File: src/rtl/galaga_pkg.sv
// Shared encodings and sprite geometry for the galaga title/game-over overlay path.
package galaga_pkg;

  typedef enum logic [1:0] {
    GS_TITLE    = 2'b00,
    GS_PLAY     = 2'b01,
    GS_GAMEOVER = 2'b10
  } game_state_t;

  typedef enum logic [1:0] {
    OVL_NONE  = 2'd0,
    OVL_LOGO  = 2'd1,
    OVL_PRESS = 2'd2,
    OVL_GO    = 2'd3
  } ovl_color_t;

  typedef enum logic [2:0] {
    ANIM_IDLE,
    ANIM_TITLE,
    ANIM_GO_SCROLL,
    ANIM_GO_HOLD,
    ANIM_GO_DONE
  } anim_state_t;

  // Sprite ROM dimensions and log2 of the on-screen scale factor.
  localparam int unsigned LOGO_W   = 96;
  localparam int unsigned LOGO_H   = 16;
  localparam int unsigned LOGO_SH  = 1;
  localparam int unsigned PRESS_W  = 55;
  localparam int unsigned PRESS_H  = 5;
  localparam int unsigned PRESS_SH = 2;
  localparam int unsigned GO_W     = 128;
  localparam int unsigned GO_H     = 16;
  localparam int unsigned GO_SH    = 2;

  function automatic logic [9:0] box_extent(input int unsigned n, input int unsigned sh);
    return 10'(n << sh);
  endfunction

endpackage

File: src/rtl/overlay_anim_ctrl.sv
// Overlay animation sequencer: title blink, game-over banner scroll/hold and go_done pulse.
module overlay_anim_ctrl
  import galaga_pkg::*;
#(
  parameter logic [9:0]  GO_Y_FINAL   = 10'd208,
  parameter int unsigned BLINK_FRAMES = 30,
  parameter int unsigned HOLD_FRAMES  = 180
) (
  input  logic       Clk,
  input  logic       Reset_n,
  input  logic       frame_tick,
  input  logic [1:0] game_state,
  output logic [9:0] go_y,
  output logic       logo_en,
  output logic       press_en,
  output logic       go_en,
  output logic       go_done
);

  localparam int unsigned BW = $clog2(BLINK_FRAMES);
  localparam int unsigned HW = $clog2(HOLD_FRAMES);

  anim_state_t   state, state_n;
  logic [BW-1:0] blink_cnt, blink_cnt_n;
  logic [HW-1:0] hold_cnt, hold_cnt_n;
  logic [9:0]    go_y_n, go_y_step;
  logic          blink_vis, blink_vis_n;
  logic          go_done_n;

  always_ff @(posedge Clk or negedge Reset_n) begin
    if (!Reset_n) begin
      state     <= ANIM_IDLE;
      blink_cnt <= '0;
      hold_cnt  <= '0;
      go_y      <= '0;
      blink_vis <= 1'b1;
      go_done   <= 1'b0;
    end else begin
      state     <= state_n;
      blink_cnt <= blink_cnt_n;
      hold_cnt  <= hold_cnt_n;
      go_y      <= go_y_n;
      blink_vis <= blink_vis_n;
      go_done   <= go_done_n;
    end
  end

  // A game_state change is tested before frame_tick, so a coincident tick is dropped.
  always_comb begin
    state_n     = state;
    blink_cnt_n = blink_cnt;
    hold_cnt_n  = hold_cnt;
    go_y_n      = go_y;
    blink_vis_n = blink_vis;
    go_done_n   = 1'b0;
    go_y_step   = go_y + 10'd2;
    if (game_state == GS_PLAY) begin
      state_n     = ANIM_IDLE;
      blink_cnt_n = '0;
      hold_cnt_n  = '0;
      go_y_n      = '0;
      blink_vis_n = 1'b1;
    end else begin
      case (state)
        ANIM_IDLE: begin
          blink_cnt_n = '0;
          hold_cnt_n  = '0;
          go_y_n      = '0;
          blink_vis_n = 1'b1;
          if (game_state == GS_TITLE)         state_n = ANIM_TITLE;
          else if (game_state == GS_GAMEOVER) state_n = ANIM_GO_SCROLL;
        end
        ANIM_TITLE: begin
          if (game_state != GS_TITLE) begin
            state_n = ANIM_IDLE;
          end else if (frame_tick) begin
            if (blink_cnt == BW'(BLINK_FRAMES - 1)) begin
              blink_cnt_n = '0;
              blink_vis_n = !blink_vis;
            end else begin
              blink_cnt_n = blink_cnt + 1'b1;
            end
          end
        end
        ANIM_GO_SCROLL: begin
          if (game_state != GS_GAMEOVER) begin
            state_n = ANIM_IDLE;
          end else if (frame_tick) begin
            if (go_y_step >= GO_Y_FINAL) begin
              go_y_n     = GO_Y_FINAL;
              hold_cnt_n = '0;
              state_n    = ANIM_GO_HOLD;
            end else begin
              go_y_n = go_y_step;
            end
          end
        end
        ANIM_GO_HOLD: begin
          if (game_state != GS_GAMEOVER) begin
            state_n = ANIM_IDLE;
          end else if (frame_tick) begin
            if (hold_cnt == HW'(HOLD_FRAMES - 1)) begin
              go_done_n = 1'b1;
              state_n   = ANIM_GO_DONE;
            end else begin
              hold_cnt_n = hold_cnt + 1'b1;
            end
          end
        end
        ANIM_GO_DONE: begin
          if (game_state != GS_GAMEOVER) state_n = ANIM_IDLE;
        end
        default: state_n = ANIM_IDLE;
      endcase
    end
  end

  always_comb begin
    logo_en  = (state == ANIM_TITLE);
    press_en = (state == ANIM_TITLE) && blink_vis;
    go_en    = (state == ANIM_GO_SCROLL) || (state == ANIM_GO_HOLD) || (state == ANIM_GO_DONE);
  end

endmodule

File: src/rtl/title_overlay_renderer.sv
// Overlay renderer: addresses the three logo ROMs from the scan position and registers the lit pixel.
module title_overlay_renderer
  import galaga_pkg::*;
#(
  parameter logic [9:0]  LOGO_X0      = 10'd112,
  parameter logic [9:0]  LOGO_Y0      = 10'd96,
  parameter logic [9:0]  PRESS_X0     = 10'd210,
  parameter logic [9:0]  PRESS_Y0     = 10'd300,
  parameter logic [9:0]  GO_X0        = 10'd64,
  parameter logic [9:0]  GO_Y_FINAL   = 10'd208,
  parameter int unsigned BLINK_FRAMES = 30,
  parameter int unsigned HOLD_FRAMES  = 180
) (
  input  logic         Clk,
  input  logic         Reset_n,
  input  logic         frame_tick,
  input  logic [1:0]   game_state,
  input  logic [9:0]   DrawX,
  input  logic [9:0]   DrawY,
  output logic [3:0]   logo_addr,
  input  logic [95:0]  logo_data,
  output logic [3:0]   go_addr,
  input  logic [127:0] go_data,
  output logic [2:0]   press_addr,
  input  logic [54:0]  press_data,
  output logic         ovl_on,
  output logic [1:0]   ovl_color,
  output logic         go_done
);

  localparam logic [9:0] LOGO_BW  = box_extent(LOGO_W, LOGO_SH);
  localparam logic [9:0] LOGO_BH  = box_extent(LOGO_H, LOGO_SH);
  localparam logic [9:0] PRESS_BW = box_extent(PRESS_W, PRESS_SH);
  localparam logic [9:0] PRESS_BH = box_extent(PRESS_H, PRESS_SH);
  localparam logic [9:0] GO_BW    = box_extent(GO_W, GO_SH);
  localparam logic [9:0] GO_BH    = box_extent(GO_H, GO_SH);

  logic [9:0] go_y;
  logic       logo_en, press_en, go_en;

  overlay_anim_ctrl #(
    .GO_Y_FINAL   (GO_Y_FINAL),
    .BLINK_FRAMES (BLINK_FRAMES),
    .HOLD_FRAMES  (HOLD_FRAMES)
  ) u_anim (
    .Clk        (Clk),
    .Reset_n    (Reset_n),
    .frame_tick (frame_tick),
    .game_state (game_state),
    .go_y       (go_y),
    .logo_en    (logo_en),
    .press_en   (press_en),
    .go_en      (go_en),
    .go_done    (go_done)
  );

  logic       logo_in, press_in, go_in;
  logic [9:0] logo_dx, logo_dy, press_dx, press_dy, go_dx, go_dy;
  logic [6:0] logo_col, go_col;
  logic [5:0] press_col;
  logic       logo_bit, press_bit, go_bit;
  ovl_color_t pix_color;

  // Offsets are forced to zero outside a box, so no wrapped subtraction reaches a ROM.
  always_comb begin
    logo_in  = (DrawX >= LOGO_X0) && (DrawX < LOGO_X0 + LOGO_BW) &&
               (DrawY >= LOGO_Y0) && (DrawY < LOGO_Y0 + LOGO_BH);
    press_in = (DrawX >= PRESS_X0) && (DrawX < PRESS_X0 + PRESS_BW) &&
               (DrawY >= PRESS_Y0) && (DrawY < PRESS_Y0 + PRESS_BH);
    go_in    = go_en && (DrawX >= GO_X0) && (DrawX < GO_X0 + GO_BW) &&
               (DrawY >= go_y) && (DrawY < go_y + GO_BH);

    logo_dx  = logo_in  ? DrawX - LOGO_X0  : '0;
    logo_dy  = logo_in  ? DrawY - LOGO_Y0  : '0;
    press_dx = press_in ? DrawX - PRESS_X0 : '0;
    press_dy = press_in ? DrawY - PRESS_Y0 : '0;
    go_dx    = go_in    ? DrawX - GO_X0    : '0;
    go_dy    = go_in    ? DrawY - go_y     : '0;

    logo_col   = 7'(logo_dx >> LOGO_SH);
    press_col  = 6'(press_dx >> PRESS_SH);
    go_col     = 7'(go_dx >> GO_SH);
    logo_addr  = 4'(logo_dy >> LOGO_SH);
    press_addr = 3'(press_dy >> PRESS_SH);
    go_addr    = 4'(go_dy >> GO_SH);

    logo_bit  = logo_data[7'(LOGO_W - 1) - logo_col];
    press_bit = press_data[6'(PRESS_W - 1) - press_col];
    go_bit    = go_data[7'(GO_W - 1) - go_col];
  end

  always_comb begin
    pix_color = OVL_NONE;
    if (game_state != GS_PLAY) begin
      if (go_in && go_bit)                        pix_color = OVL_GO;
      else if (logo_en && logo_in && logo_bit)    pix_color = OVL_LOGO;
      else if (press_en && press_in && press_bit) pix_color = OVL_PRESS;
    end
  end

  always_ff @(posedge Clk or negedge Reset_n) begin
    if (!Reset_n) begin
      ovl_on    <= 1'b0;
      ovl_color <= '0;
    end else begin
      ovl_on    <= (pix_color != OVL_NONE);
      ovl_color <= pix_color;
    end
  end

endmodule
File: config.mk
export PLATFORM = ihp-sg13g2
export DESIGN_NAME = title_overlay_renderer
export DESIGN_NICKNAME = d
export VERILOG_FILES = /design/src/rtl/galaga_pkg.sv /design/src/rtl/overlay_anim_ctrl.sv /design/src/rtl/title_overlay_renderer.sv
export SDC_FILE = /design/constraint.sdc
export NUM_CORES = 1
export LEC_CHECK = 0
export ABC_AREA = 1
export BUFFER_PORTS_ARGS = -buffer_cell sg13g2_buf_2
export CAP_MARGIN = 20
export CORE_MARGIN = 22
export CORE_UTILIZATION = 54
export DETAILED_ROUTE_END_ITERATION = 10
export MAX_ROUTING_LAYER = Metal4
export PLACE_DENSITY = 0.89
export SLEW_MARGIN = 20
export SYNTH_ARGS = -nofsm -noshare
export SYNTH_HDL_FRONTEND = slang
export SYNTH_HIERARCHICAL = 1
export SYNTH_SLANG_ARGS = --single-unit
File: constraint.sdc
create_clock -name Clk -period 3.35 [get_ports Clk]
set_input_delay 0.67 -clock Clk [delete_from_list [all_inputs] [get_ports Clk]]
set_output_delay 0.67 -clock Clk [all_outputs]
set_load 0.02 [all_outputs]
After elaboration in Yosys (flattened, before gate mapping) --
Cells that the tools add are included.
Cells by class: magnitude comparators 16, reductions and logical operators 31, multiplexer cells 56, eq/ne operators 26, add/sub/neg operators 13
Operator list (count):
- two-way mux 8 bit | 9
- two-way mux 10 bit | 4
- two-way mux 3 bit | 11
- greater-or-equal comparator 10 x 7 -> 1 bit (second input constant) | 3
- less-than comparator 10 x 9 -> 1 bit (second input constant) | 3
- two-way mux 5 bit | 6
- case mux 8 bit (3 select lines) | 1
- inequality test 3 x 2 -> 1 bit (second input constant) | 7
- greater-or-equal comparator 10 x 8 -> 1 bit (second input constant) | 2
- case mux 10 bit (2 select lines) | 1
- logical AND 1 bit | 16
- less-than comparator 7 x 8 -> 1 bit (second input constant) | 2
- case mux 3 bit (5 select lines) | 1
- binary-select mux 1 bit (select 7 bit) | 2
- AND reduction 7 bit | 2
- subtractor 7 bit (first input constant) | 2
- two-way mux 1 bit | 12
- inequality test 3 x 1 -> 1 bit (second input constant) | 4
- inequality test 4 x 1 -> 1 bit (second input constant) | 3
- adder 10 x 2 -> 10 bit (second input constant) | 1
- adder 10 x 7 -> 10 bit (second input constant) | 1
- greater-or-equal comparator 10 bit | 1
- greater-or-equal comparator 10 x 9 -> 1 bit (second input constant) | 1
- less-than comparator 10 bit | 1
- other kinds (37) | 46
Word-level totals: bits in registers 31, input bits 304

Depth between registers and ports, before layout --
Gate-level depths: netlist of the first run.
depth in word-level cells 15, mapped depth 30, mapped depth without buffers 28

Modules after synthesis --
The synthesis of the first run kept the hierarchy.
By module, submodules not included:
- title_overlay_renderer | seq. area each 147.0 um^2, cells an instance 823, instances 1, area an instance 7356.9 um^2
- overlay_anim_ctrl | seq. area each 1224.7 um^2, cells an instance 207, instances 1, area an instance 2685.3 um^2

Worst setup path after synthesis of the first run --
Ideal clock, no wire load.
path type input to register, start input DrawX[7], end register ovl_on, required time 3234 ps, data arrival time 2368 ps, path slack 866 ps, stages on the path 23, path buffers 2, cell sequence buf_2 > nor2_2 > a21oi_1 > nor4_2 > inv_1 > a21oi_1 > inv_1 > a21oi_2 > nand2_2 > nor2_2 > buf_8 > o21ai_1 > nor2b_1 > nor2_2 > nand2_2 > nor2b_1 > nor2_2 > nand2_2 > a21oi_2 > nand2_2 > nand2_2 > nand2_2 > nand2_2
On the way: longest elaborated chain between the ends 14
RTL lines:
- start, declared | RTL line title_overlay_renderer.sv:18 | input logic [9:0] DrawX,
- greater-or-equal comparator 10 x 8 -> 1 bit or less-than comparator 10 x 9 -> 1 bit (tied branches) | RTL line title_overlay_renderer.sv:68 | press_in = (DrawX >= PRESS_X0) && (DrawX < PRESS_X0 + PRESS_BW) &&
- logical AND 1 bit (2 in a row) | RTL line title_overlay_renderer.sv:68
- logical AND 1 bit | RTL line title_overlay_renderer.sv:69 | (DrawY >= PRESS_Y0) && (DrawY < PRESS_Y0 + PRESS_BH);
- two-way mux 8 bit | RTL line title_overlay_renderer.sv:75 | press_dx = press_in ? DrawX - PRESS_X0 : '0;
- subtractor 6 bit | RTL line title_overlay_renderer.sv:88 | press_bit = press_data[6'(PRESS_W - 1) - press_col];
- binary-select mux 1 bit (select 6 bit) | RTL line title_overlay_renderer.sv:88
- two-way mux 1 bit (implied by the code) | RTL line title_overlay_renderer.sv:88
- logical AND 1 bit | RTL line title_overlay_renderer.sv:97 | else if (press_en && press_in && press_bit) pix_color = OVL_PRESS;
- two-way mux 2 bit | RTL line title_overlay_renderer.sv:97
- two-way mux 2 bit | RTL line title_overlay_renderer.sv:96 | else if (logo_en && logo_in && logo_bit) pix_color = OVL_LOGO;
- two-way mux 2 bit * | RTL line title_overlay_renderer.sv:95 | if (go_in && go_bit) pix_color = OVL_GO;
- two-way mux 2 bit * | RTL line title_overlay_renderer.sv:94 | if (game_state != GS_PLAY) begin
- nonzero test 2 bit * | RTL line title_overlay_renderer.sv:106 | ovl_on <= (pix_color != OVL_NONE);
- end signal, assigned | RTL line title_overlay_renderer.sv:106
- end, declared | RTL line title_overlay_renderer.sv:26 | output logic ovl_on,
Every way passes the cells marked *; elsewhere a longest branch is shown, timed or not. The select of a mux whose other input is x is not followed. A chain may end at the register's enable or synchronous reset.

Final worst setup path of the first run --
start input DrawX[4], end register ovl_color[0]
On the way: longest elaborated chain between the ends 12
RTL lines:
- greater-or-equal comparator 10 x 7 -> 1 bit (tied with other cells) | RTL line title_overlay_renderer.sv:66 | logo_in = (DrawX >= LOGO_X0) && (DrawX < LOGO_X0 + LOGO_BW) &&
- logical AND 1 bit (on tied branches) (2 in a row) | RTL line title_overlay_renderer.sv:66, title_overlay_renderer.sv:70
- logical AND 1 bit (on tied branches) | RTL line title_overlay_renderer.sv:67, title_overlay_renderer.sv:70
- two-way mux 8 bit or logical AND 1 bit (tied branches) | RTL line title_overlay_renderer.sv:73, title_overlay_renderer.sv:71
- subtractor 7 bit or two-way mux 9 bit (tied branches) | RTL line title_overlay_renderer.sv:87, title_overlay_renderer.sv:77
- binary-select mux 1 bit (select 7 bit) or subtractor 7 bit (tied branches) | RTL line title_overlay_renderer.sv:87, title_overlay_renderer.sv:89
- two-way mux 1 bit (implied by the code) or binary-select mux 1 bit (select 7 bit) (tied branches) | RTL line title_overlay_renderer.sv:87, title_overlay_renderer.sv:89
- logical AND 1 bit or two-way mux 1 bit (tied branches) | RTL line title_overlay_renderer.sv:96, title_overlay_renderer.sv:89
- two-way mux 2 bit or logical AND 1 bit (tied branches) | RTL line title_overlay_renderer.sv:96, title_overlay_renderer.sv:95
- two-way mux 2 bit * | RTL line title_overlay_renderer.sv:95
- two-way mux 2 bit * | RTL line title_overlay_renderer.sv:94
- via pix_color[0] | RTL line title_overlay_renderer.sv:62 | ovl_color_t pix_color;
- end signal, assigned | RTL line title_overlay_renderer.sv:107 | ovl_color <= pix_color;
- end, declared | RTL line title_overlay_renderer.sv:27 | output logic [1:0] ovl_color,
Mark *: on every way through the listed nets, which the timed path passes. The rest lies on a longest branch. The select of a mux whose other input is x is not followed.

==> flow_results.org, run 1 <==
** Route
- For this block, the routed nets add up to 34410 um of wire.
- The first detailed-routing pass ran for 4 iterations.
- The detailed router finished its first iteration with 526 violations.
- Dividing the detail-routed via count by the number of cells gives 5.811.
- Detailed routing inserted a total of 8019 vias.
- Dividing the detail-routed wire length by the instance count gives 24.94 um.
- Once detail routing completed, the nets flagged for antenna violations numbered 0.
- After detailed routing, the number of remaining DRC violations is 0.

** Clock tree
- The H-tree generated during clock tree synthesis spans 2 levels.
- Clock sink count :: 28
- Clock-pin slew was measured on the worst setup and hold paths at 50 ps.
- Clock tree from TritonCTS :: done
- In this run, post-CTS hold repair placed 0 buffers.
- Post-CTS resize count :: 0
- Number of buffers inserted during clock tree synthesis :: 5
- Root buf cell :: sg13g2_buf_4
- Latest clock arrival within the worst-skew pair :: 200 ps
- Number of post-CTS setup repair buffers :: 0
- Maximum clock insertion buffer count :: 2

** Timing
- Final setup violating endpoints :: 0
- The routed design could run at a clock period as short as 2897 ps.
- Adding up every negative setup slack in the final design gives 0 ps.
- Fin Clk Skew :: 5.227 ps
- At the pin with the least slew margin, the transition time is 342.3 ps.
- Headroom to the max-slew limit came out at 86.35%.
- The final max-slew violation count was 0.
- Setup repair after global routing missed its margin :: no
- Post-route clock period utilization :: 86.48%
- Final Hold Vio Count :: 0
- Derived from the worst setup path, the maximum achievable clock frequency is 345.2 MHz.
- The number of max-fanout violations in the final report came to 0.

** Power
- After layout, the design draws a total of 1.217 mW.
- For this design the ratio of total power to cell area is 93.66 nW/um^2.
- Maximum vdd drop :: 0.002690 V
- For this design the static power due to leakage is 373.5 nW.

** GRT
- Vias in the first global route :: 7477
- Summed over all layers, the global routing overflow is 0.
- Antenna violations before repair :: 0
- Global-route wire length before repair :: 51330 um
- Pin count of the biggest net entering global routing :: 9
- GRT Resource Usage Total :: 18.86%

** Placed design
- Buffers placed on the I/O ports in this run total 317.
- After detailed placement, the total cell area comes to 12920 um^2.
- Routability congestion estimate :: 0.8219
- The wire-length estimate of the detail-placed layout is 30270 um.

** Cells and area
- The finished cells cover 12990 um^2.
- Most common library cell in the layout ignoring fill and taps :: sg13g2_buf_2
- Leaving out fill and tap cells, the most frequent cells in the layout are sg13g2_buf_2 (325), sg13g2_nand2_1 (144), sg13g2_nor2_1 (134).
- Area added between synthesis and finish :: 29.36%
- The net count of the finished layout is 1686.
- Area used by sequential logic in the layout :: 1372 um^2
- In the final layout, the share of cells above drive strength 1 is 28.12%.
- In the final layout, the multi-input gates occupy 7323 um^2.
- Fill cells in the final layout number 998.
- Antenna fix cells :: 0

** Hold path
- The startpoint identified for the worst hold timing path is u_anim/blink_cnt[0].
- The worst hold path passes through 2 cells.
- Hold endpoint :: u_anim/blink_cnt[0]
- Hold WC Path Type :: reg -> reg

** Logic synthesis
- Predominant post-synthesis flop cell :: sg13g2_dfrbpq_1
- Post-synthesis sequential element count :: 28
- Top area cells in the synthesized netlist :: sg13g2_dfrbpq_1 (14%), sg13g2_nand3_1 (11%), sg13g2_nand2_1 (10%)
- Warning count from the yosys run :: 4
- Synth unique cells :: 35
- The share of synthesized area in the top cell type comes to 13.66%.
- Largest area contributor in the synthesized netlist :: sg13g2_dfrbpq_1
- Number of instances in the synthesized netlist :: 1030
- Sequential elements use 13.66% of the synthesized area.
- After synthesis, the mean cell area works out to 9.750 um^2.
- The cell area that synthesis handed to floorplanning was 10040 um^2.

** Floorplan
- Full die area :: 32540 um^2
- Initial core utilization :: 55.88%
- Tapcells inserted :: 0
- Number of placement rows :: 35
- For this design the top-level I/O count stands at 319.
- In this run the standard cell core region covers 17970 um^2.
- Horizontal extent of the die :: 180.4 um
- Measured along the y axis, the die boundary spans 180.4 um.

** Worst setup path
- For flop-to-flop paths, the worst setup slack is 670 ps.
- The number of cells on the worst reg-to-reg path is 24.
- Startpoint types :: primary input
- Critical path required time :: 3430 ps
- Reg-to-Reg End :: ovl_on
- Crit path DAT :: 2980 ps
- Of all nets on the critical path, the largest fanout is 8.
- The startpoint identified for the worst register-to-register timing path is u_anim/state[1].
- The worst setup path is captured at a register.
- Crit Path Class :: in -> reg

** Status
- The flow ran to the end, and the final reports show no timing, DRC or antenna violations.

** Run
- Max-cap violations in this run came to 0.
-- kinds of logic after synthesis --
logic type / after synthesis / share of synthesized area [%]
AND/OR/NAND/NOR: 603 / 51.42
flip-flops: 28 / 13.66
other: 1 / 0.07227
XOR/XNOR: 18 / 2.602
AO/OA/AOI/OAI: 199 / 18.89
buffers and inverters: 181 / 13.35
-- power breakdown --
group,internal (mW),switching (mW)
clock,0.0553,0.0695
sequential,0.510,0.0232
combinational,0.248,0.310
-- cells in the mapped netlist, types with 2 or more instances --
cell type,number
sg13g2_nand3b_1,5
sg13g2_nor2b_2,3
sg13g2_a21oi_2,3
sg13g2_nor2_2,8
sg13g2_o21ai_1,86
sg13g2_dfrbpq_1,28
sg13g2_nand4_1,14
sg13g2_buf_2,19
sg13g2_a22oi_1,14
sg13g2_inv_1,118
sg13g2_inv_2,7
sg13g2_and3_1,2
sg13g2_nand2_2,23
sg13g2_nand2_1,144
sg13g2_a221oi_1,6
sg13g2_nor4_1,2
sg13g2_nor3_1,30
sg13g2_nand2b_1,90
sg13g2_xor2_1,6
sg13g2_a21oi_1,85
sg13g2_nor2_1,134
sg13g2_nand3_1,118
sg13g2_buf_8,5
sg13g2_buf_4,12
sg13g2_and2_1,6
sg13g2_a21o_1,5
sg13g2_nor2b_1,10
sg13g2_xnor2_1,12
sg13g2_buf_1,19
sg13g2_nand2b_2,11
-- worst max-delay path: stages --
cell             delay (ps)
sg13g2_buf_2            100
sg13g2_nand2_1          120
sg13g2_nor2_1           110
sg13g2_nor2_1            50
sg13g2_inv_1             50
sg13g2_o21ai_1           60
sg13g2_nor2_1            90
sg13g2_inv_1            160
sg13g2_nor2_1           120
sg13g2_buf_1            180
sg13g2_buf_1            160
sg13g2_buf_1            190
sg13g2_o21ai_1           90
sg13g2_o21ai_1          180
sg13g2_nand3_1          120
sg13g2_nand3_1           60
sg13g2_nand3b_1          90
sg13g2_nand3_1           70
sg13g2_nand4_1          150
sg13g2_nand2_2           80
sg13g2_nand2_2           60
sg13g2_inv_1             30
-- per-layer routing --
metal	track usage (%)	wire length, um	up-vias
Metal5	-	0	-
Metal4	0.7258	1956	0
Metal3	20.55	14820	354
Metal2	34.80	17640	3587
Metal1	-	-	4078
-- flip-flops by register name (all words and copies together) (netlist names) --
| register | cells |
|---|---|
| u_anim/hold_cnt | 8 |
| u_anim/go_y | 7 |
| u_anim/blink_cnt | 5 |
| u_anim/state | 3 |
| ovl_color | 2 |
| ovl_on | 1 |
| u_anim/blink_vis | 1 |
| u_anim/go_done | 1 |
-- per-stage QoR --
| step | hold WS [ps] | setup slack, ps | std cells | utilization (%) |
|---|---|---|---|---|
| 6_report | 296.6 | 452.8 | 1380 | 72.29 |
| 5_1_grt | 303.9 | 187.4 | 1380 | 72.29 |
| 4_1_cts | 288.5 | 511.0 | 1380 | 72.29 |
| 3_5_place_dp | 276.2 | 304.3 | 1375 | 71.88 |
| 3_3_place_gp | 271.5 | 329.8 | 1375 | 71.88 |
| 2_1_floorplan | 261.6 | 866.2 | 1032 | - |
-- final cells by class --
cell class	instances	share of cell area, %
clock buffer	5	0.5587
inverter	125	5.335
multi-input combinational	820	56.37
sequential	28	10.56
tie	3	0.1676
timing repair buffer	399	27.01
-- worst max-delay path by stage --
stage | from | to | slack [ps]
floorplan | DrawX[7] | ovl_on | 870
global placement | DrawY[2] | ovl_on | 330
detailed placement | DrawY[2] | ovl_on | 300
CTS | DrawY[2] | ovl_on | 510
global route | DrawY[2] | ovl_on | 190
finish | DrawX[4] | ovl_color[0] | 450
Power figures use the tool's default switching activity.
==> inputs of run 2 (changes only) <==
- PLACE_DENSITY: 0.89 -> 0.9
- SYNTH_HIERARCHICAL: 1 -> default
==> run 2 against run 1 <==
Compared with the run above:
- fmax shrank 2.0%
- critical path type unchanged
- wire length shrank 2.4%
- core utilization fell by 0.84 points
- setup slack lost 59 ps
- global-route usage is essentially flat
- sequential cell count stayed put
- non-clock buffer count rose by 1
- total power down 7.6%
- critical endpoint unchanged
- cell area shrank 2.6%
- clock power is 3% lower
- area after synthesis fell by 3.4%
- largest power group is now registers
- highest routed layer unchanged
==> flow_results.org, run 2 <==
** Run
- Maxcap violations :: 0 (unchanged)

** Clock tree
- The number of levels in the clock H-tree is 2 (unchanged).
- Root buf cell :: sg13g2_buf_4
- Number of buffers inserted during clock tree synthesis :: 5 (unchanged)
- Hold_buf cts :: 0 (unchanged)
- The number of clock sinks was 28 (unchanged).
- The number of gates given a new drive strength after cts was 0 (unchanged).
- The maximum clock path buffer count is 2 (unchanged).
- The clock-pin transition on the worst setup and hold timing paths is 50 ps (about the same).
- The count of buffers added by post-CTS timing repair for setup came to 0 (unchanged).
- TritonCTS built the clock tree.
- The insertion delay of the later-clocked pin in the worst-skew pair was 190 ps (about the same).

** Route
- The count of TritonRoute iterations in the first routing pass was 5 (+1).
- The mean routed wirelength per cell came to 24.95 um (about the same).
- DR iter-0 viols :: 524 (-0.38%)
- Number of vias in the routed layout :: 7875 (-1.8%)
- The sum of routed wire length over all layers was 33580 um (-2.4%).
- The post-route DRC violation count came to 0 (unchanged).
- The number of antenna-violating nets in the routed design is 0 (unchanged).
- Mean number of vias per cell :: 5.851 (+0.68%)

** Hold path
- Launch instance of the worst min-delay path :: u_anim.hold_cnt[3]
- In this run the worst hold path is classified as reg -> reg.

** Power
- Areal power density over the cells :: 88.83 nW/um^2 (-5.2%)
- The proportion of total power due to net switching is 30.27% (-2.9 points).
- The internal power is 783.8 uW (-3.6%).
- Sequential cell fraction of total power :: 47.9% (+4.1 points)
- Leak :: 385.3 nW (+3.2%)
- The total power is 1.125 mW (-7.6%).
- Maximum vdd drop :: 0.004328 V (+61%)
- Share of total power in combinational logic :: 41.3% (-4.6 points)
- Switching pwr :: 340.4 uW (-16%)
- The clock share of power is 10.8% (+0.5 points).

** Logic synthesis
- Proportion of netlist area held by the largest area contributor :: 14.14% (+0.48 points)
- sg13g2_dfrbpq_1 takes more of the synthesized area than any other cell.
- The number of nets handed over by synthesis was 1304.
- In the synthesized netlist the dominant register cell turns out to be sg13g2_dfrbpq_1.
- The flop and latch count out of synthesis is 28 (unchanged).
- The summed instance area of the synthesized netlist is 9702 um^2 (-3.4%).
- Post-synthesis share of cell area spent on xor and xnor gates :: 2.095% (-0.51 points)
- Syn Area/Cell :: 9.702 um^2 (-0.50%)
- Number of instances in the synthesized netlist :: 1000 (-2.9%)
- Synth unique cells :: 35 (unchanged)
- Warning count from the yosys run :: 1 (-3)
- Compound-cell area share of the yosys netlist :: 17.76% (-1.1 points)
- Top cell types by occurrence after synthesis :: sg13g2_nand2_1 (153), sg13g2_nor2_1 (125), sg13g2_nand2b_1 (109)
- The share of cell area taken by muxes after synthesis came to 0.1870% (+0.19 points).
- Share of synthesized cell area in and, or, nand and nor gates :: 52.50% (+1.1 points)
- Top area cells in the synthesized netlist :: sg13g2_dfrbpq_1 (14%), sg13g2_nand2_1 (11%), sg13g2_nand2b_1 (10%)
- After synthesis, the largest family of logic cells by area is simple AND/OR/NAND/NOR gates.
- Most numerous cell in the Yosys netlist :: sg13g2_nand2_1
- The sequential share of the synthesized area was 14.14% (+0.48 points).

** Floorplan
- Number of placement rows :: 35 (unchanged)
- The die width came to 178.0 um (-1.3%).
- The area inside the core boundary is 17720 um^2 (-1.4%).
- The number of top-level pins was 319 (unchanged).
- The number of tap cells inserted came to 0 (unchanged).
- Initial core utilization :: 54.76% (-1.1 points)
- The height of the die is 178.0 um (-1.3%).
- The area enclosed by the die boundary was 31700 um^2 (-2.6%).

** Timing
- The hold violation count in the final report was 0 (unchanged).
- Timing-limited maximum frequency :: 338.3 MHz (-2.0%)
- Setup TNS :: 0 ps (unchanged)
- The relative slew slack is 83.84% (-2.5 points).
- The number of max-fanout violations in the final report came to 0 (unchanged).
- The final critical delay including setup and external delays was 2956 ps (+59.11 ps).
- Final Slew Violations :: 0 (unchanged)
- Post-route clock period utilization :: 88.25% (+1.8 points)
- Fin Clk Skew :: 3.954 ps (-1.273 ps)
- The slew at the pin closest to its max-slew limit came to 405.1 ps (+62.82 ps).
- Post-route worst hold slack :: 291.8 ps (-4.750 ps)
- Setup repair after global routing left no endpoint under its margin.
- The count of final setup violators came to 0 (unchanged).

** Cells and area
- Largest registers :: u_anim.hold_cnt (8), u_anim.go_y (7), u_anim.blink_cnt (5)
- Highest-count cells in the layout ignoring fill and taps :: sg13g2_buf_2 (321), sg13g2_nand2_1 (153), sg13g2_nor2_1 (125)
- Share of post-route cells with drive strength above 1 :: 26.52% (-1.6 points)
- The number of nets in the finished design is 1652 (-2.0%).
- The register with the most flip-flops in the final layout is u_anim.hold_cnt.
- Area added between synthesis and finish :: 30.48%
- Max FFs per register :: 8 (unchanged)
- Count of fill cells added during filler insertion :: 961 (-3.7%)
- The share of the core filled with cells in the final layout came to 71.45% (-0.84 points).
- The antenna diode count is 0 (unchanged).
- The library cell used most frequently in the layout, excluding fill and tap cells, is sg13g2_buf_2.
- The post-route cell area was 12660 um^2 (-2.6%).

** Worst setup path
- By startpoint and endpoint, the worst setup path is classified as in -> reg.
- Worst setup path endpoint :: ovl_color[0]
- Critical path required time :: 3430 ps (about the same)
- Crit path DAT :: 3040 ps (+60 ps)
- Crit-path cells :: buf_2, nor2_2, o21ai_1, nand2_2, nand2_1, nand2_2, nand3_1, nand3_1, a21oi_2, nand3_1, buf_8, buf_1, nor2_1, a21oi_1, nand2_1, nand3_1, nand2_1, nand2_1, nor2b_1, nand2_1, nand3_1, nand2_1, nand2_1, inv_1
- CP Depth :: 24 (+9.1%)
- Reg-to-Reg End :: ovl_color[0]
- The buffers plus inverters on the worst setup path came to 4 (-3).
- The register-to-register path setup slack was 680 ps (about the same).
- Tracing the worst setup path back leads to its startpoint at DrawY[2].
- STA classifies the critical path startpoint as a primary input.
- By instance count, the cell type seen most on the critical path is sg13g2_nand2_1.
- CP Capture Type :: register
- Cell depth of the worst flop-to-flop path :: 24 (unchanged)
- Crit path largest cell delay :: 400 ps (+210 ps)
- Crit Reg-Reg Startpoint :: u_anim.go_y[2]
- Cell type of the slowest stage on the worst timing path :: sg13g2_nand3_1
- The maximum fanout along the worst path is 8 (unchanged).
- Grouping stages by cell kind, the critical path spends the most delay in simple AND/OR/NAND/NOR gates.

** Placed design
- The final estimated routing congestion in global placement is 0.7719 (-6.1%).
- The number of buffer cells added on primary ports was 316 (-0.32%).
- Area of placed instances :: 12590 um^2 (-2.6%)
- Post-DP HPWL :: 29580 um (-2.3%)

** GRT
- Antenna violations before repair :: 0 (unchanged)
- Vias in the first global route :: 7365 (-1.5%)
- The first-pass GRT wire length was 49260 um (-4.0%).
- Pin count of the biggest net entering global routing :: 9 (unchanged)
- GRT Resource Usage Total :: 18.89% (+0.022 points)
- The total congestion overflow after global routing came to 0 (unchanged).

** Status
- The flow ran to the end, and the final reports show no timing, DRC or antenna violations.
run 2: cell count changes in the layout (fill, tap and decap cells not counted), sizes merged, moves of 5 or more:
cell	change
xor2	-5
nand2b	+8
inv	-9
o21ai	-22
nor2	-9
nand3	-23
nor2b	+17
nand4	+17
run 2: layer usage:
layer,track usage (%),wire length [um],share of wire (%),vias to the layer above
Metal1,-,-,-,3972
Metal2,34.96,16470,49,3517
Metal3,20.48,14700,44,386
Metal4,0.7256,2404,7.2,0
Metal5,-,0,0,-
run 2: through the flow:
step,setup slack (ps),instances
6_report,393.7,1346
4_1_cts,419.0,1346
3_3_place_gp,281.0,1341
2_1_floorplan,857.1,1000
5_1_grt,145.1,1346
3_5_place_dp,214.0,1341
run 2: logic make-up (layout without fill, tap and decap cells):
family | Yosys count | after routing
xor+xnor | 14 | 14
simple gates | 604 | 604
buf+inv | 175 | 521
flops | 28 | 28
mux | 1 | 1
compound gates | 178 | 178
run 2: cell type report:
cell class                 instances  area [um^2]  area share, %
inverter                         116        675.0          5.332
timing repair buffer             400         3502          27.66
clock buffer                       5        72.58         0.5733
sequential                        28         1372          10.84
multi-input combinational        797         7038          55.60
run 2: power by group through the flow:
stage / logic (mW) / registers (mW) / clock network (mW)
floorplan: 0.281 / 0.531 / 0
global placement: 0.439 / 0.542 / 0
detailed placement: 0.453 / 0.545 / 0
CTS: 0.456 / 0.538 / 0.123
global route: 0.509 / 0.542 / 0.138
finish: 0.464 / 0.539 / 0.121
run 2: worst min path at each step:
stage / to / cells after the start
after floorplan: u_anim.hold_cnt[3] / 2
after detailed placement: u_anim.hold_cnt[3] / 2
after global routing: u_anim.hold_cnt[3] / 2
after global placement: u_anim.hold_cnt[3] / 2
after CTS: u_anim.hold_cnt[3] / 2
final: u_anim.hold_cnt[3] / 2
run 2: worst reg2reg max path: cells and delay by family (launching register included):
family | cells | stage delay, ps
flip-flops | 1 | 200
AND/OR/NAND/NOR | 17 | 1560
AO/OA/AOI/OAI | 3 | 380
buffers and inverters | 4 | 420
==> inputs of run 3 (changes only) <==
- REMOVE_ABC_BUFFERS: default -> 1
==> run 3 against run 2 <==
Compared with the run above:
- non-clock buffer count shrank 4
- clock skew rose by 0.90 ps
- combinational power about the same
- register-to-register slack improved by 80 ps
- via count fell by 3.0%
- critical endpoint is now ovl_on
- critical path type unchanged
==> flow_results.org, run 3 (synthesized netlist as in run 2, its figures left out) <==
** Status
- Status :: finished clean

** Worst setup path
- Worst-path fanout max :: 8 (unchanged)
- Crit Path Class :: in -> reg
- The arrival time at the worst endpoint was 2990 ps (-50 ps).
- Startpoint types :: primary input
- The startpoint identified for the worst register-to-register timing path is u_anim.go_y[2].
- CP Capture Type :: register
- Cell depth of the worst flop-to-flop path :: 25 (+4.2%)
- The endpoint identified for the worst register-to-register timing path is ovl_color[0].
- The register-to-register path setup slack is 760 ps (+80 ps).
- The data required time of the critical path is 3430 ps (about the same).

** Timing
- The relative slew slack came to 85.86% (+2.0 points).
- Pins over their fanout limit :: 0 (unchanged)
- The final max-slew violation count came to 0 (unchanged).
- Setup repair after global routing missed its margin :: no
- Clock period minus worst slack :: 2903 ps (-53.15 ps)
- Setup TNS :: 0 ps (unchanged)
- The hold violation count in the final report came to 0 (unchanged).
- Fin Clk Skew :: 4.853 ps (+0.8988 ps)
- Final setup violating endpoints :: 0 (unchanged)
- The post-route fraction of the period consumed by the critical path came to 86.66% (-1.6 points).
- Pin slew with the least headroom to its limit :: 354.5 ps (-50.63 ps)
- The maximum operating frequency came to 344.5 MHz (+1.8%).

** Cells and area
- The layout filler cell count was 976 (+1.6%).
- Most common library cell in the layout ignoring fill and taps :: sg13g2_buf_2
- Register ranked first by flip-flop count :: u_anim.hold_cnt
- Max FFs per register :: 8 (unchanged)
- The antenna diode count is 0 (unchanged).
- The share of the core filled with cells in the final layout is 71.19% (-0.26 points).
- Highest-count cells in the layout ignoring fill and taps :: sg13g2_buf_2 (321), sg13g2_nand2_1 (153), sg13g2_nor2_1 (125)
- Largest registers :: u_anim.hold_cnt (8), u_anim.go_y (7), u_anim.blink_cnt (5)
- The proportion of layout cells with a drive suffix above 1 was 26.53% (about the same).
- Final nets :: 1648 (-0.24%)
- Area added between synthesis and finish :: 30.02%

** GRT
- The Metal4 layer usage reported by global route was 0.7836% (+0.058 points).
- The Metal3 track utilization from global routing came to 20.64% (+0.17 points).
- Pin count of the biggest net entering global routing :: 9 (unchanged)
- The via count of the first global-routing pass is 7311 (-0.73%).
- The total routing resource utilization after global routing is 18.31% (-0.58 points).
- Global-route wire length before repair :: 47880 um (-2.8%)
- Antenna violations before repair :: 0 (unchanged)
- GRT busiest layer :: Metal2
- Global-route track usage on Metal2 :: 32.77% (-2.2 points)
- Leftover overflow at the end of global routing :: 0 (unchanged)

** Floorplan
- The number of rows in the core area is 35 (unchanged).
- The height of the die was 178.0 um (unchanged).
- Top-level I/O count :: 319 (unchanged)
- The number of tap cells inserted came to 0 (unchanged).
- Full die area :: 31700 um^2 (unchanged)
- The starting density of the core came to 54.76% (unchanged).
- The area inside the core boundary is 17720 um^2 (unchanged).
- The die width is 178.0 um (unchanged).

** Clock tree
- Clock sink count :: 28 (unchanged)
- Latest clock arrival within the worst-skew pair :: 200 ps (about the same)
- The clock-pin transition on the worst setup and hold timing paths came to 50 ps (about the same).
- The number of buffers inserted by hold repair at cts was 0 (unchanged).
- TritonCTS built the clock tree.
- Post-CTS resize count :: 0 (unchanged)
- The maximum clock path buffer count came to 2 (unchanged).
- The tree is rooted in a sg13g2_buf_4.
- Level count of the clock H-tree :: 2 (unchanged)
- Number of post-CTS setup repair buffers :: 0 (unchanged)
- The number of CTS-inserted buffers is 5 (unchanged).

** Hold path
- The min-delay analysis places its worst path in the category reg -> reg.
- In this run the most critical hold path is launched from u_anim.hold_cnt[3].
- Hold endpoint :: u_anim.hold_cnt[3]
- The hold-critical path depth is 2 (unchanged).

** Power
- The ratio of total power to cell area came to 89.07 nW/um^2 (+0.27%).
- The maximum ir drop on the vdd rail was 0.002230 V (-48%).
- Leak :: 383.2 nW (-0.55%)

** Route
- DR WL/cell :: 24.21 um (-2.9%)
- The number of antenna-violating nets in the routed design was 0 (unchanged).
- The post-route DRC violation count came to 0 (unchanged).
- The post-detailed-route via-to-cell ratio is 5.692 (-2.7%).
- The sum of routed wire length over all layers is 32500 um (-3.2%).
- Number of vias in the routed layout :: 7639 (-3.0%)
- DR iter-0 viols :: 479 (-8.6%)
- Detailed-routing iteration count for the pre-antenna-repair pass :: 5 (unchanged)

** Run
- Maxcap violations :: 0 (unchanged)

** Placed design
- Routability congestion estimate :: 0.7850 (+1.7%)
- The final HPWL from detailed placement came to 28510 um (-3.6%).
- The number of buffer cells added on primary ports was 316 (unchanged).
==> run 3: changes by cell type in the layout (fill, tap and decap cells not counted), sizes merged <==
cell / change
buf: -4
==> run 3: where the power goes <==
part	switching (mW)	total [mW]	internal (mW)
registers	0.0238	0.536	0.513
clock network	0.0681	0.124	0.0552
logic	0.248	0.463	0.216
total	0.340	1.12	0.784
==> run 3: area by class of cell <==
| class | count | area [um^2] | area share, % |
|---|---|---|---|
| clock buffers | 5 | 72.58 | 0.5754 |
| inverters | 116 | 675.0 | 5.351 |
| multi-input cells | 797 | 7038 | 55.80 |
| flip-flops and latches | 28 | 1372 | 10.87 |
| repair buffers | 396 | 3456 | 27.40 |
==> run 3: worst max-delay path, cell delays in order <==
cell and delay (ps):
sg13g2_buf_2 90, sg13g2_nor2_1 80, sg13g2_nand2_2 50, sg13g2_inv_1 30, sg13g2_o21ai_1 150, sg13g2_nand2_2 110
sg13g2_o21ai_1 120, sg13g2_nand2_2 160, sg13g2_inv_4 70, sg13g2_nand2_2 70, sg13g2_buf_1 170, sg13g2_inv_4 40
sg13g2_nor2_1 40, sg13g2_nor2_1 170, sg13g2_buf_1 190, sg13g2_o21ai_1 90, sg13g2_nand4_1 60, sg13g2_a21oi_1 70
sg13g2_nor2_1 70, sg13g2_o21ai_1 70, sg13g2_o21ai_1 110, sg13g2_nand3_1 130, sg13g2_nand2_2 60, sg13g2_nand2_2 70
sg13g2_nand2_2 40
==> run 3: how the worst max path moves through the flow <==
stage          startpoint      endpoint  slack (ps)  depth (start not counted)
2_1_floorplan    DrawY[1]        ovl_on          60                         23
3_3_place_gp     DrawY[2]  ovl_color[0]         340                         25
3_5_place_dp     DrawX[2]        ovl_on         260                         25
4_1_cts          DrawX[2]        ovl_on         460                         25
5_1_grt          DrawY[2]  ovl_color[0]         190                         25
6_report         DrawX[2]        ovl_on         450                         25
==> run 3: metal layers <==
| metal | wire length [um] | vias to the layer above |
|---|---|---|
| Metal2 | 16180 | 3385 |
| Metal1 | - | 3961 |
| Metal5 | 0 | - |
| Metal3 | 14660 | 293 |
| Metal4 | 1657 | 0 |
==> run 3: stage by stage <==
stage	setup slack, ps	instances	instance area [um^2]	power [mW]	hold slack (ps)
final	446.8	1342	12610	1.124	307.5
after global routing	185.4	1342	12610	1.189	315.9
after CTS	460.9	1342	12610	1.122	304.8
after detailed placement	264.4	1337	12540	0.9965	296.2
after global placement	342.2	1337	12540	0.9798	281.1
after floorplan	55.05	941	9085	0.7883	267.8
